### config.mk
export PLATFORM = asap7
export DESIGN_NAME = uparc_alu_pipe
export DESIGN_NICKNAME = d
export VERILOG_FILES = /design/src/rtl/uparc_alu_pipe.sv
export SDC_FILE = /design/constraint.sdc
export NUM_CORES = 1
export LEC_CHECK = 0
export ABC_AREA = 1
export ABC_CLOCK_PERIOD_IN_PS = 420
export BUFFER_PORTS_ARGS = -buffer_cell BUFx2_ASAP7_75t_R
export CAP_MARGIN = 10
export CORE_MARGIN = 1
export CORE_UTILIZATION = 30
export CORNER = TC
export CTS_CLUSTER_DIAMETER = 8
export CTS_CLUSTER_SIZE = 8
export DETAILED_ROUTE_END_ITERATION = 16
export GPL_TIMING_DRIVEN = 0
export PLACE_DENSITY = 0.55
export SYNTH_ARGS = -nofsm -noshare
export SYNTH_HDL_FRONTEND = slang
export SYNTH_SLANG_ARGS = --single-unit
### constraint.sdc
# times in ps, capacitances in fF
create_clock -name clk -period 420 [get_ports clk]
set_input_delay 84 -clock clk [delete_from_list [all_inputs] [get_ports clk]]
set_output_delay 84 -clock clk [all_outputs]
set_load 0.5 [all_outputs]
### src/rtl/uparc_alu_pipe.sv
// Two-stage pipelined ALU with valid/ready handshakes on both sides.
// Optional CLZ/CLO counting logic is enabled by defining UPARC_ALU_CLZ_EN.
module uparc_alu_pipe #(
  parameter int WIDTH = 32,
  parameter int SHW   = 5,
  parameter int TAGW  = 5
) (
  input  logic             clk,
  input  logic             nrst,
  input  logic             flush,
  input  logic             i_valid,
  output logic             i_ready,
  input  logic [3:0]       i_op,
  input  logic [WIDTH-1:0] i_a,
  input  logic [WIDTH-1:0] i_b,
  input  logic [TAGW-1:0]  i_tag,
  output logic             o_valid,
  input  logic             o_ready,
  output logic [WIDTH-1:0] o_result,
  output logic             o_ovflow,
  output logic [TAGW-1:0]  o_tag
);

  typedef enum logic [3:0] {
    OP_ADD  = 4'd0,
    OP_SUB  = 4'd1,
    OP_SLL  = 4'd2,
    OP_SRL  = 4'd3,
    OP_SRA  = 4'd4,
    OP_AND  = 4'd5,
    OP_OR   = 4'd6,
    OP_XOR  = 4'd7,
    OP_NOR  = 4'd8,
    OP_SLT  = 4'd9,
    OP_SLTU = 4'd10,
    OP_CLZ  = 4'd11,
    OP_CLO  = 4'd12
  } alu_op_e;

  logic             s1_valid_q, s1_valid_d;
  logic [3:0]       s1_op_q;
  logic [WIDTH-1:0] s1_a_q, s1_b_q;
  logic [TAGW-1:0]  s1_tag_q;

  logic             s2_valid_q, s2_valid_d;
  logic [WIDTH-1:0] s2_result_q;
  logic             s2_ovflow_q;
  logic [TAGW-1:0]  s2_tag_q;

  logic             s2_free;
  logic             accept;
  logic             s1_move;

  // S2 can take new data when empty or when its current result leaves this cycle.
  assign s2_free = !s2_valid_q || o_ready;
  assign i_ready = (!s1_valid_q || s2_free) && !flush;
  assign accept  = i_valid && i_ready;
  assign s1_move = s1_valid_q && s2_free;

  always_comb begin
    s1_valid_d = s1_valid_q;
    s2_valid_d = s2_valid_q;
    if (flush) begin
      s1_valid_d = 1'b0;
      s2_valid_d = 1'b0;
    end else begin
      if (accept)       s1_valid_d = 1'b1;
      else if (s1_move) s1_valid_d = 1'b0;
      if (s2_free)      s2_valid_d = s1_valid_q;
    end
  end

  logic [WIDTH-1:0] b_eff, sum, alu_res;
  logic [SHW-1:0]   shamt;
  logic             is_sub, add_ovf, alu_ovf;

  assign is_sub  = (s1_op_q == OP_SUB);
  assign b_eff   = is_sub ? ~s1_b_q : s1_b_q;
  assign sum     = s1_a_q + b_eff + WIDTH'(is_sub);
  assign add_ovf = (s1_a_q[WIDTH-1] == b_eff[WIDTH-1]) && (sum[WIDTH-1] != s1_a_q[WIDTH-1]);
  assign shamt   = s1_b_q[SHW-1:0];

`ifdef UPARC_ALU_CLZ_EN
  logic [WIDTH-1:0] scan;
  logic [SHW:0]     lead_cnt;
  logic             lead_done;

  // CLO counts leading zeros of the inverted operand.
  assign scan = (s1_op_q == OP_CLO) ? ~s1_a_q : s1_a_q;

  always_comb begin
    lead_cnt  = '0;
    lead_done = 1'b0;
    for (int unsigned i = 0; i < WIDTH; i++) begin
      if (!lead_done) begin
        if (scan[WIDTH-1-i]) lead_done = 1'b1;
        else                 lead_cnt  = lead_cnt + (SHW+1)'(1);
      end
    end
  end
`endif

  always_comb begin
    alu_res = '0;
    alu_ovf = 1'b0;
    case (s1_op_q)
      OP_ADD, OP_SUB: begin
        alu_res = sum;
        alu_ovf = add_ovf;
      end
      OP_SLL:  alu_res = s1_a_q << shamt;
      OP_SRL:  alu_res = s1_a_q >> shamt;
      OP_SRA:  alu_res = $unsigned($signed(s1_a_q) >>> shamt);
      OP_AND:  alu_res = s1_a_q & s1_b_q;
      OP_OR:   alu_res = s1_a_q | s1_b_q;
      OP_XOR:  alu_res = s1_a_q ^ s1_b_q;
      OP_NOR:  alu_res = ~(s1_a_q | s1_b_q);
      OP_SLT:  alu_res = WIDTH'($signed(s1_a_q) < $signed(s1_b_q));
      OP_SLTU: alu_res = WIDTH'(s1_a_q < s1_b_q);
`ifdef UPARC_ALU_CLZ_EN
      OP_CLZ, OP_CLO: alu_res = WIDTH'(lead_cnt);
`endif
      default: begin
        alu_res = '0;
        alu_ovf = 1'b0;
      end
    endcase
  end

  always_ff @(posedge clk or negedge nrst) begin
    if (!nrst) begin
      s1_valid_q  <= 1'b0;
      s1_op_q     <= '0;
      s1_a_q      <= '0;
      s1_b_q      <= '0;
      s1_tag_q    <= '0;
      s2_valid_q  <= 1'b0;
      s2_result_q <= '0;
      s2_ovflow_q <= 1'b0;
      s2_tag_q    <= '0;
    end else begin
      s1_valid_q <= s1_valid_d;
      s2_valid_q <= s2_valid_d;
      if (accept) begin
        s1_op_q  <= i_op;
        s1_a_q   <= i_a;
        s1_b_q   <= i_b;
        s1_tag_q <= i_tag;
      end
      if (s1_move && !flush) begin
        s2_result_q <= alu_res;
        s2_ovflow_q <= alu_ovf;
        s2_tag_q    <= s1_tag_q;
      end
    end
  end

  assign o_valid  = s2_valid_q;
  assign o_result = s2_result_q;
  assign o_ovflow = s2_ovflow_q;
  assign o_tag    = s2_tag_q;

endmodule

# ---- Word level (Yosys, flattened, before mapping)
# Cells that the tools add are included.
# W data, S select, Z words.
dict set report word_totals {
  output_inout_bits 40
  word_cells 55
  regBits 113
}
dict set report classes {
  n_reduce_logical 14
  add_sub_neg 2
  magnitude_cmp 2
  shift 3
  n_mux 8
  n_eq_ne 12
  bitwise_logic 5
}
# operator n
set op_table {}
lappend op_table {{$pmux W32 S10} 1}
lappend op_table {{$lt A32 B32 Y1} 2}
lappend op_table {{$not A32 Y32} 2}
lappend op_table {{$add A32 B1 Y32} 1}
lappend op_table {{$add A32 B32 Y32} 1}
lappend op_table {{$and A32 B32 Y32} 1}
lappend op_table {{$mux W32} 1}
lappend op_table {{$or A32 B32 Y32} 1}
lappend op_table {{$shl A32 B5 Y32} 1}
lappend op_table {{$shr A32 B5 Y32} 1}
lappend op_table {{$sshr A32 B5 Y32} 1}
lappend op_table {{$xor A32 B32 Y32} 1}
lappend op_table {{$eq A4 B3 Y1 const B} 4}
lappend op_table {{$eq A4 B4 Y1 const B} 3}
lappend op_table {{$eq A4 B2 Y1 const B} 2}
lappend op_table {{$mux W1} 6}
lappend op_table {{$logic_and A1 B1 Y1} 5}
lappend op_table {{$eq A4 B1 Y1 const B} 1}
lappend op_table {{$logic_not A4 Y1} 1}
lappend op_table {{$logic_not A1 Y1} 3}
lappend op_table {{$reduce_bool A3 Y1} 1}
lappend op_table {{$logic_or A1 B1 Y1} 2}
lappend op_table {{$reduce_bool A2 Y1} 1}
lappend op_table {{$reduce_or A2 Y1} 1}
lappend op_table {{other kinds (2)} 2}

# ---- Logic depth before layout (Yosys ltp)
# Gate-level depths: netlist (run 1).
dict set report logic_depth {
  ltp_word 7
  depth_mapped 18
  ltp_nobuf 16
}

# ---- Worst setup path before layout (run 1)
# No wires, ideal clock.
dict set report synth_timing {
  path_kind {flip-flop to flip-flop}
  startpoint {register s1_op_q[1]}
  endpoint {register s2_result_q[26], in the netlist o_result[26]}
  slack_ps -53.5
  t_arrival_ps 448.8
  path_stages_with_launch 18
  n_path_buf 2
  cell_sequence {DFFASRHQNx1 INVx4 NOR2x2 NAND2x2 BUFx12f BUFx12f NOR2x2 NOR2x1 FAx1 NAND3x1 AOI21x1 AOI21x1 INVx2 NAND2x1 AOI21x1 OAI21x1 NAND2x1 OAI21x1}
}
dict set report synth_between {
  elab_chain_cells 5
}
# item line_no
set synth_lines {}
lappend synth_lines {{start, declared} 41} ;# logic [3:0] s1_op_q;
lappend synth_lines {{start signal, assigned} 145} ;# s1_op_q <= i_op;
lappend synth_lines {{$eq A4 B1 Y1} {77, 106}}
lappend synth_lines {{$mux W32} 78} ;# assign b_eff = is_sub ? ~s1_b_q : s1_b_q;
lappend synth_lines {{$add A32 B32 Y32} 79} ;# assign sum = s1_a_q + b_eff + WIDTH'(is_sub);
lappend synth_lines {{$add A32 B1 Y32} 79}
lappend synth_lines {{$pmux W32 S10 (*)} 106} ;# case (s1_op_q)
lappend synth_lines {{end signal, assigned} 151} ;# s2_result_q <= alu_res;
lappend synth_lines {{end, declared} 46} ;# logic [WIDTH-1:0] s2_result_q;
# Mark *: on every way between the ends. The rest lies on a longest branch, timed or not.
# A chain may end at the register's enable or synchronous reset.

# ---- Worst setup path in the final report (run 1)
dict set report layout_timing {
  startpoint {register s1_op_q[0]}
  endpoint {register s2_result_q[30], in the netlist o_result[30]}
}
# The elaborated chain is that of the path after synthesis.

==> results of run 1 <==
==> layout make-up <==
class	instances	share of cell area, %
multi-input combinational	1735	62.47
sequential	113	15.08
timing repair buffer	213	6.445
buffer	176	5.347
inverter	243	3.900
tap	261	2.679
clock buffer	23	2.104
tie	113	1.740
clock inverter	8	0.2361
==> cell families (layout without fill, tap and decap cells) <==
logic type	Yosys count	after routing	share of synthesized area (%)
buffers and inverters	420	663	10.21
AO/OA/AOI/OAI	791	791	35.00
flip-flops	113	113	17.72
other	1	113	0.01809
XOR/XNOR	27	27	1.797
AND/OR/NAND/NOR	912	912	34.95
adder cells (fa/ha/maj)	5	5	0.3015
==> critical path, stage by stage, from the launching register on <==
cell,delay (ps)
DFFASRHQNx1,60
BUFx6f,26
INVx5,9
NAND2x2,11
NOR2x2,17
BUFx6f,24
BUFx6f,19
AO21x1,25
INVx2,12
FAx1,41
NAND3x1,22
AOI21x1,28
AOI21x1,26
BUFx3,26
NOR2x2,11
OAI21x1,11
AOI21x1,14
OAI21x1,17
AOI21x1,16
==> registers in the layout (all words and copies together) (netlist names) <==
name,cells
s1_b_q,32
o_result,32
s1_op_q,4
o_valid,1
s1_tag_q,5
o_tag,5
o_ovflow,1
s1_valid_q,1
s1_a_q,32
==> worst paths after layout <==
kind | start | endpoint | cells past startpoint
max in group asynchronous | nrst | o_result[7]$_DFFE_PN0P_ | 3
min in group asynchronous | nrst | s1_a_q[25]$_DFFE_PN0P_ | 2
worst max-delay path | s1_op_q[0]$_DFFE_PN0P_ | o_result[30]$_DFFE_PN0P_ | 18
worst min-delay path | i_a[17] | s1_a_q[17]$_DFFE_PN0P_ | 2
worst min register to register | o_result[4]$_DFFE_PN0P_ | o_result[4]$_DFFE_PN0P_ | 1
worst max register to register | s1_op_q[0]$_DFFE_PN0P_ | o_result[30]$_DFFE_PN0P_ | 18
==> metal layers <==
metal	vias up	track usage [%]	part of all wire, %
M7	-	0.2936	0.27
M6	4	0.1007	0.23
M5	18	3.414	4.0
M4	226	5.608	15
M3	1937	22.43	45
M2	12470	26.89	35
M1	8007	-	-
==> power by group through the flow <==
stage | Clock, uW | Combinational, uW | Sequential (uW)
after floorplan | 0 | 1240 | 385
after global placement | 0 | 1530 | 395
after detailed placement | 0 | 1540 | 394
after CTS | 479 | 1630 | 389
after global routing | 492 | 1740 | 392
final | 476 | 1690 | 388
==> through the flow <==
step                      setup WS (ps)  area, um^2  util [%]
final                            -44.49       284.1     35.69
after global routing             -53.07       284.1     35.69
after CTS                        -29.82       280.1     35.19
after detailed placement         -123.9       263.9     33.15
after global placement           -124.8       263.0     33.04
after floorplan                  -52.10       246.9         -
==> synthesized netlist by cell type (5+ instances only) <==
cell type    number
INVx2             6
NAND3x1          25
AO221x1           6
NOR3x1           23
BUFx2           159
AND4x1            7
AO21x1          274
XOR2x2           22
BUFx6f            5
AOI21x1         160
OA21x2           70
AND5x1            9
OR2x2             7
OAI21x1         236
OAI22x1           5
AND2x2          116
NAND2x2           6
NOR2x1          350
AOI22x1          11
NAND2x1         283
BUFx3             7
OA211x2          14
OR5x1             5
DFFASRHQNx1     113
AND3x1           38
OR3x1            34
INVx1           236
==> what timing repair did <==
action,in CTS,in global routing
setup buffers,64,27
gates cloned,3,0
endpoints found under the hold margin,0,2
hold buffers,0,1
endpoints found under the setup margin,33,33
gates resized for setup,90,35
pin swaps,59,64
==> results.sh, run 1 <==
export IMPL_drtIter0Drc=347
export IMPL_min_period_ps=464.5
export IMPL_multi_input_area_um2=177.5
export IMPL_slew_viol_final=0
export IMPL_tightest_slew_ps=128.1
export IMPL_dp_cells=2761
export IMPL_regArea_um2=42.84
export IMPL_critical_path_class="reg2reg"
export IMPL_m2_length_um=3255
export IMPL_drc=0
export IMPL_area_growth_syn_to_layout_pct=17.53
export IMPL_core_area_um2=796.1
export IMPL_clockBufferDepth=2
export IMPL_hp_class="in2reg"
export IMPL_fmax_ghz=2.153
export IMPL_combinationalPowerShare_pct=66.1
export IMPL_async_flop_share_pct=100.0
export IMPL_final_cells=2885
export IMPL_synthCells=2269
export IMPL_hold_viol=0
export IMPL_dr_wl_m3_um=4226
export IMPL_leakage_uw=0.2207
export IMPL_synth_area_per_cell_um2=0.1065
export IMPL_swShare_pct=49.20
export IMPL_finalPower_uw=2549
export IMPL_wl_per_cell_um=3.233
export IMPL_dp_hpwl_um=7708
export IMPL_initial_utilization_pct=30.37
export IMPL_seq_area_frac_synth_pct=17.72
export IMPL_ir_drop_v=0.003756
export IMPL_wl_m4_um=1428
export IMPL_io_pins=118
export IMPL_p_int_uw=1295
export IMPL_htreeDepth=4
export IMPL_synth_cell_area_um2=241.8
export IMPL_firstDrtPassIters=4
export IMPL_overflow=0
export IMPL_fin_nets=2691
export IMPL_die_y_um=30.39
export IMPL_setup_ws_ps=-44.49
export IMPL_ys_ff_latch=113
export IMPL_finalSetupViolCount=30
export IMPL_place_congestion=0.6595
export IMPL_seqPwrFrac_pct=15.2
export IMPL_wl_um=9327
export IMPL_skew_ps=28.54
export IMPL_cp_end_kind="flop"
export IMPL_drive_gt1_share_pct=28.28
export IMPL_crit_path_max_fanout=5
export IMPL_grt_pass1_vias=19310
export IMPL_ys_flop_type="DFFASRHQNx1"
export IMPL_synth_top_area_cell="DFFASRHQNx1"
export IMPL_rsz0062_at_grt="true"
export IMPL_insertion_delay_ps=103
export IMPL_power_switching_uw=1254
export IMPL_die_w_um=30.39
export IMPL_port_buffers=117
export IMPL_synth_warnings=1
export IMPL_cts_tree="built"
export IMPL_outcome="finished, violations left"
export IMPL_grt_max_degree=42
export IMPL_rrSetupSlack_ps=-44
export IMPL_vias_per_cell=7.854
export IMPL_arrival_ps=522
export IMPL_clkPwrFrac_pct=18.7
export IMPL_ys_types=44
export IMPL_ant_nets=0
export IMPL_synthTopCellsByArea="DFFASRHQNx1, NOR2x1, OAI21x1"
export IMPL_fin_crit_sh_pct=110.6
export IMPL_cts_buffers=17
export IMPL_power_per_cell_area_nw_per_um2=8973
export IMPL_antenna_cells=0
export IMPL_synth_top_area_share_pct=17.72
export IMPL_fp_row_count=104
export IMPL_max_slew_margin_rel_pct=59.97
export IMPL_fill_cells=4097
export IMPL_root_buffer="BUFx8"
export IMPL_final_common_cell="NOR2x1"
export IMPL_start_kind="flop"
export IMPL_tns_ps=-867.4
export IMPL_grt_total_usage_pct=11.93
export IMPL_vias=22660
export IMPL_die_area_um2=923.4
export IMPL_timing_hold_ws_ps=1.538
export IMPL_violations="negative setup slack"
export IMPL_grt_pass1_wl_um=12970
export IMPL_critPathRequiredTime_ps=477
export IMPL_cts_num_sinks=113
export IMPL_clk_pin_slew_worst_paths_ps=15
export IMPL_drv_cap=0
export IMPL_final_cell_mix="NOR2x1, AO21x1, BUFx2"
(Power assumes the default switching activity.)
==> run 2: changes to the inputs <==
--- a/config.mk
+++ b/config.mk
@@ -5,7 +5,6 @@
 export SDC_FILE = /design/constraint.sdc
 export NUM_CORES = 1
 export LEC_CHECK = 0
-export ABC_AREA = 1
 export ABC_CLOCK_PERIOD_IN_PS = 420
 export BUFFER_PORTS_ARGS = -buffer_cell BUFx2_ASAP7_75t_R
 export CAP_MARGIN = 10
==> results.sh, run 2 <==
export IMPL_synthCells=2018
export IMPL_cts_buffers=17
export IMPL_rsz0062_at_grt="true"
export IMPL_vias_per_cell=9.145
export IMPL_ys_ff_latch=113
export IMPL_synth_top_area_share_pct=18.32
export IMPL_hold_start="flush"
export IMPL_drive_gt1_share_pct=44.42
export IMPL_area_growth_syn_to_layout_pct=15.45
export IMPL_slew_viol_final=0
export IMPL_hp_class="in2reg"
export IMPL_outcome="finished, violations left"
export IMPL_synth_cell_area_um2=233.9
export IMPL_violations="negative setup slack"
export IMPL_wl_um=10030
export IMPL_finalPower_uw=2626
export IMPL_insertion_delay_ps=91
export IMPL_m2_length_um=3381
export IMPL_hold_viol=0
export IMPL_grt_pass1_wl_um=13590
export IMPL_grt_total_usage_pct=12.97
export IMPL_htreeDepth=4
export IMPL_vias=23590
export IMPL_overflow=0
export IMPL_seq_area_frac_synth_pct=18.32
export IMPL_grt_pass1_vias=19570
export IMPL_rrSetupSlack_ps=-74
export IMPL_synth_warnings=1
export IMPL_crit_reg2reg_launch="s1_op_q[2]$_DFFE_PN0P_"
export IMPL_final_common_cell="BUFx2"
export IMPL_cp_startpoint="s1_op_q[2]$_DFFE_PN0P_"
export IMPL_root_buffer="BUFx8"
export IMPL_r2r_end="o_result[22]$_DFFE_PN0P_"
export IMPL_cts_num_sinks=113
export IMPL_endpoint="o_result[22]$_DFFE_PN0P_"
export IMPL_finalSetupViolCount=28
export IMPL_die_y_um=29.92
export IMPL_cts_tree="built"
export IMPL_initial_utilization_pct=30.18
export IMPL_synth_area_per_cell_um2=0.1159
export IMPL_dr_max_layer_used="M7"
export IMPL_fin_crit_sh_pct=117.6
export IMPL_io_pins=118
export IMPL_start_kind="flop"
export IMPL_synth_top_area_cell="DFFASRHQNx1"
export IMPL_place_congestion=0.7220
export IMPL_yosysMostFrequentCell="AO21x1"
export IMPL_timing_hold_ws_ps=8.236
export IMPL_synth_common_cells="AO21x1, BUFx2, OA211x2, INVx1, NOR2x1"
export IMPL_dr_wl_m3_um=4460
export IMPL_skew_ps=15.61
export IMPL_final_cell_mix="BUFx2, AO21x1, OA211x2"
export IMPL_arrival_ps=554
export IMPL_tightest_slew_ps=139.6
export IMPL_grt_max_degree=42
export IMPL_crit_path_max_fanout=5
export IMPL_critPathRequiredTime_ps=480
export IMPL_ys_types=47
export IMPL_power_per_cell_area_nw_per_um2=9726
export IMPL_drc=0
export IMPL_synthTopCellsByArea="DFFASRHQNx1, AO21x1, OA211x2"
export IMPL_fill_cells=3891
export IMPL_clk_pin_slew_worst_paths_ps=13
export IMPL_leakage_uw=0.2111
export IMPL_r2r_cells=14
export IMPL_dp_hpwl_um=8042
export IMPL_cts_hold_buf=0
export IMPL_cp_end_kind="flop"
export IMPL_wl_m4_um=1695
export IMPL_fp_row_count=103
export IMPL_fmax_ghz=2.024
export IMPL_max_slew_margin_rel_pct=56.38
export IMPL_ys_flop_type="DFFASRHQNx1"
export IMPL_port_buffers=117
export IMPL_firstDrtPassIters=4
export IMPL_min_period_ps=494.1
export IMPL_drv_cap=0
export IMPL_wl_per_cell_um=3.888
export IMPL_async_flop_share_pct=100.0
export IMPL_critical_path_class="reg2reg"
export IMPL_clockBufferDepth=2
export IMPL_ir_drop_v=0.003556
export IMPL_die_area_um2=895.2
export IMPL_die_w_um=29.92
export IMPL_ant_nets=0
export IMPL_core_area_um2=774.9
export IMPL_drtIter0Drc=608
export IMPL_setup_ws_ps=-74.06
export IMPL_fin_nets=2387
export IMPL_antenna_cells=0
==> run 2: critical path, stage by stage, from the launching register on <==
cell and delay [ps]:
DFFASRHQNx1 64, BUFx6f 24, AND2x4 20, AND3x4 26, BUFx12f 18, BUFx12f 16
XNOR2x2 29, FAx1 21, OA211x2 48, OA221x2 36, OA211x2 33, OR3x2 46
AO21x2 38, XNOR2x1 19, AO21x1 22
==> run 2: cells by family after synthesis <==
family | count (synthesis) | share of synthesized area, %
AO/OA/AOI/OAI | 739 | 36.28
AND/OR/NAND/NOR | 692 | 27.21
buffers and inverters | 336 | 9.102
flip-flops | 113 | 18.32
XOR/XNOR | 108 | 7.419
adder cells (fa/ha/maj) | 29 | 1.658
other | 1 | 0.01870
==> run 2: power breakdown <==
| group | switching (uW) | internal, uW |
|---|---|---|
| sequential | 59.9 | 355 |
| combinational | 931 | 780 |
| clock | 193 | 306 |
| total | 1180 | 1440 |
==> run 2: worst min path at each step <==
stage,cells after the start,slack [ps],end
after floorplan,1,55,o_result[0]$_DFFE_PN0P_
after global placement,1,68,o_result[0]$_DFFE_PN0P_
after detailed placement,1,68,o_result[0]$_DFFE_PN0P_
after CTS,2,5,s1_valid_q$_DFFE_PN0P_
after global routing,2,6,s1_valid_q$_DFFE_PN0P_
final,2,8,s1_valid_q$_DFFE_PN0P_
==> run 2: final cells by class <==
class	count	area, um^2	area share (%)
tap	258	7.523	2.786
clock inverter	12	1.808	0.6696
tie	113	4.943	1.831
buffer	209	17.64	6.534
inverter	127	5.642	2.090
timing repair buffer	159	13.24	4.903
clock buffer	20	5.759	2.133
sequential	113	42.84	15.87
multi-input combinational	1568	170.6	63.19
==> run 2: metrics by stage <==
step                setup slack [ps]  instance area [um^2]  setup TNS (ps)  util, %  std cells
finish                        -74.06                 270.0           -1240    34.84       2579
CTS                           -66.45                 268.0          -944.5    34.59       2570
global placement              -124.6                 255.3           -1832    32.95       2505
detailed placement            -127.2                 256.1           -1902    33.05       2507
global route                  -79.86                 270.0           -1417    34.84       2579
floorplan                     -64.80                 239.3          -536.4        -       2130
==> run 2: timing repair <==
item	in CTS	in global routing
pin swaps	38	34
resized for setup	53	41
setup buffers	31	9
endpoints found under the setup margin	33	31
cloned	0	1
==> run 2: metal layers <==
layer  up-vias  track usage, %
M3        2570           24.19
M7           -          0.1179
M1        7821               -
M6           2          0.1517
M5          39           3.658
M2       12760           28.82
M4         391           6.933
==> run 3: changes to the inputs <==
--- a/config.mk
+++ b/config.mk
@@ -5,6 +5,7 @@
 export SDC_FILE = /design/constraint.sdc
 export NUM_CORES = 1
 export LEC_CHECK = 0
+export ABC_AREA = 1
 export ABC_CLOCK_PERIOD_IN_PS = 420
 export BUFFER_PORTS_ARGS = -buffer_cell BUFx2_ASAP7_75t_R
 export CAP_MARGIN = 10
@@ -15,7 +16,6 @@
 export CTS_CLUSTER_SIZE = 8
 export DETAILED_ROUTE_END_ITERATION = 16
 export GPL_TIMING_DRIVEN = 0
-export PLACE_DENSITY = 0.55
 export SYNTH_ARGS = -nofsm -noshare
 export SYNTH_HDL_FRONTEND = slang
 export SYNTH_SLANG_ARGS = --single-unit
==> results.sh, run 3 (synthesis results as in run 1) <==
export IMPL_hold_viol=0
export IMPL_firstDrtPassIters=4
export IMPL_place_ws_ps=-117.1
export IMPL_cp_startpoint="s1_op_q[1]$_DFFE_PN0P_"
export IMPL_fin_crit_sh_pct=109.6
export IMPL_grt_max_degree=56
export IMPL_r2r_end="o_result[31]$_DFFE_PN0P_"
export IMPL_dp_hpwl_um=7502
export IMPL_endpoint="o_result[31]$_DFFE_PN0P_"
export IMPL_final_cell_mix="NOR2x1, AO21x1, BUFx2"
export IMPL_setup_ws_ps=-40.44
export IMPL_root_buffer="BUFx8"
export IMPL_drtIter0Drc=445
export IMPL_drc=0
export IMPL_ir_drop_v=0.004152
export IMPL_drv_cap=0
export IMPL_fill_cells=4219
export IMPL_skew_ps=19.63
export IMPL_grt_pass1_vias=18730
export IMPL_min_period_ps=460.4
export IMPL_rsz0062_at_grt="true"
export IMPL_cp_end_kind="flop"
export IMPL_cts_num_sinks=113
export IMPL_insertion_delay_ps=93
export IMPL_port_buffers=117
export IMPL_overflow=0
export IMPL_htreeDepth=4
export IMPL_final_common_cell="NOR2x1"
export IMPL_crit_reg2reg_launch="s1_op_q[1]$_DFFE_PN0P_"
export IMPL_slew_viol_final=0
export IMPL_grt_pass1_wl_um=12680
export IMPL_area_growth_syn_to_layout_pct=19.19
export IMPL_critPathRequiredTime_ps=471
export IMPL_tightest_slew_ps=128.0
export IMPL_fp_row_count=104
export IMPL_clockBufferDepth=2
export IMPL_antenna_cells=0
export IMPL_power_per_cell_area_nw_per_um2=8991
export IMPL_wl_per_cell_um=3.165
export IMPL_crit_path_max_fanout=7
export IMPL_wl_um=9183
export IMPL_finalSetupViolCount=28
export IMPL_die_w_um=30.39
export IMPL_ant_nets=0
export IMPL_place_congestion=0.6882
export IMPL_grt_total_usage_pct=11.73
export IMPL_arrival_ps=512
export IMPL_io_pins=118
export IMPL_die_y_um=30.39
export IMPL_outcome="finished, violations left"
export IMPL_vias_per_cell=7.769
export IMPL_start_kind="flop"
export IMPL_critical_path_class="reg2reg"
export IMPL_core_area_um2=796.1
export IMPL_drive_gt1_share_pct=29.32
export IMPL_finalPower_uw=2591
export IMPL_hp_class="in2async"
export IMPL_cts_buffers=17
export IMPL_fmax_ghz=2.172
export IMPL_timing_hold_ws_ps=4.712
export IMPL_violations="negative setup slack"
export IMPL_cts_tree="built"
export IMPL_fin_nets=2706
export IMPL_initial_utilization_pct=30.37
export IMPL_max_slew_margin_rel_pct=60.00
export IMPL_r2r_cells=15
export IMPL_die_area_um2=923.4
export IMPL_vias=22540
export IMPL_leakage_uw=0.2263
export IMPL_rrSetupSlack_ps=-40
export IMPL_clk_pin_slew_worst_paths_ps=14
## run 3: worst min path at each step
| stage | endpoint | slack (ps) | depth (start not counted) |
|---|---|---|---|
| floorplan | o_result[3]$_DFFE_PN0P_ | 56 | 1 |
| global placement | o_result[0]$_DFFE_PN0P_ | 58 | 1 |
| detailed placement | o_result[0]$_DFFE_PN0P_ | 60 | 1 |
| CTS | s1_op_q[1]$_DFFE_PN0P_ | 9 | 2 |
| global route | s1_a_q[24]$_DFFE_PN0P_ | 5 | 1 |
| finish | s1_a_q[24]$_DFFE_PN0P_ | 5 | 1 |
## run 3: through the flow
step	util (%)	cell area, um^2	std cells	TNS, ps
after global placement	33.04	263.0	2759	-2168
after floorplan	-	246.9	2381	-395.0
after CTS	35.49	282.5	2865	-423.7
after global routing	36.20	288.1	2901	-915.3
after detailed placement	33.14	263.8	2761	-2170
final	36.20	288.1	2901	-728.6
## run 3: timing repair
item	CTS	global route
resized for setup	107	57
setup buffers	67	36
cloned	7	1
endpoints found under the setup margin	33	33
hold buffers	0	0
pin swaps	59	56
## run 3: final cells by class
type                       instances  area, um^2  share of cell area [%]
tie                              113       4.943                   1.715
timing repair buffer             227       20.28                   7.038
tap                              261       7.611                   2.641
multi-input combinational       1736       178.4                   61.93
inverter                         243       11.10                   3.851
sequential                       113       42.84                   14.87
clock buffer                      18       5.482                   1.903
clock inverter                    14       2.333                  0.8096
buffer                           176       15.12                   5.247
## run 3: layer usage
layer	part of all wire, %	track usage (%)	wire [um]
M2	35	26.93	3255
M6	0.098	0	9
M3	45	21.55	4096
M4	16	5.927	1464
M5	3.9	3.284	354
M7	0.033	0	3
## run 3: power by group
| group | internal [uW] | switching (uW) | total, uW |
|---|---|---|---|
| Combinational | 653 | 1050 | 1710 |
| Sequential | 350 | 37.8 | 388 |
| Clock | 299 | 195 | 494 |
## run 3: worst max-delay path: stages (launching register included)
cell         delay (ps)
DFFASRHQNx1          76
BUFx3                31
NAND2x2              17
NOR2x2               28
BUFx4f               36
NOR2x1               15
OAI21x1              23
NAND2x2              27
NOR2x2               19
NAND2x1              20
INVx1                16
AND2x2               24
NAND2x1              14
OAI21x1              16
XOR2x2               32
OAI21x1              16
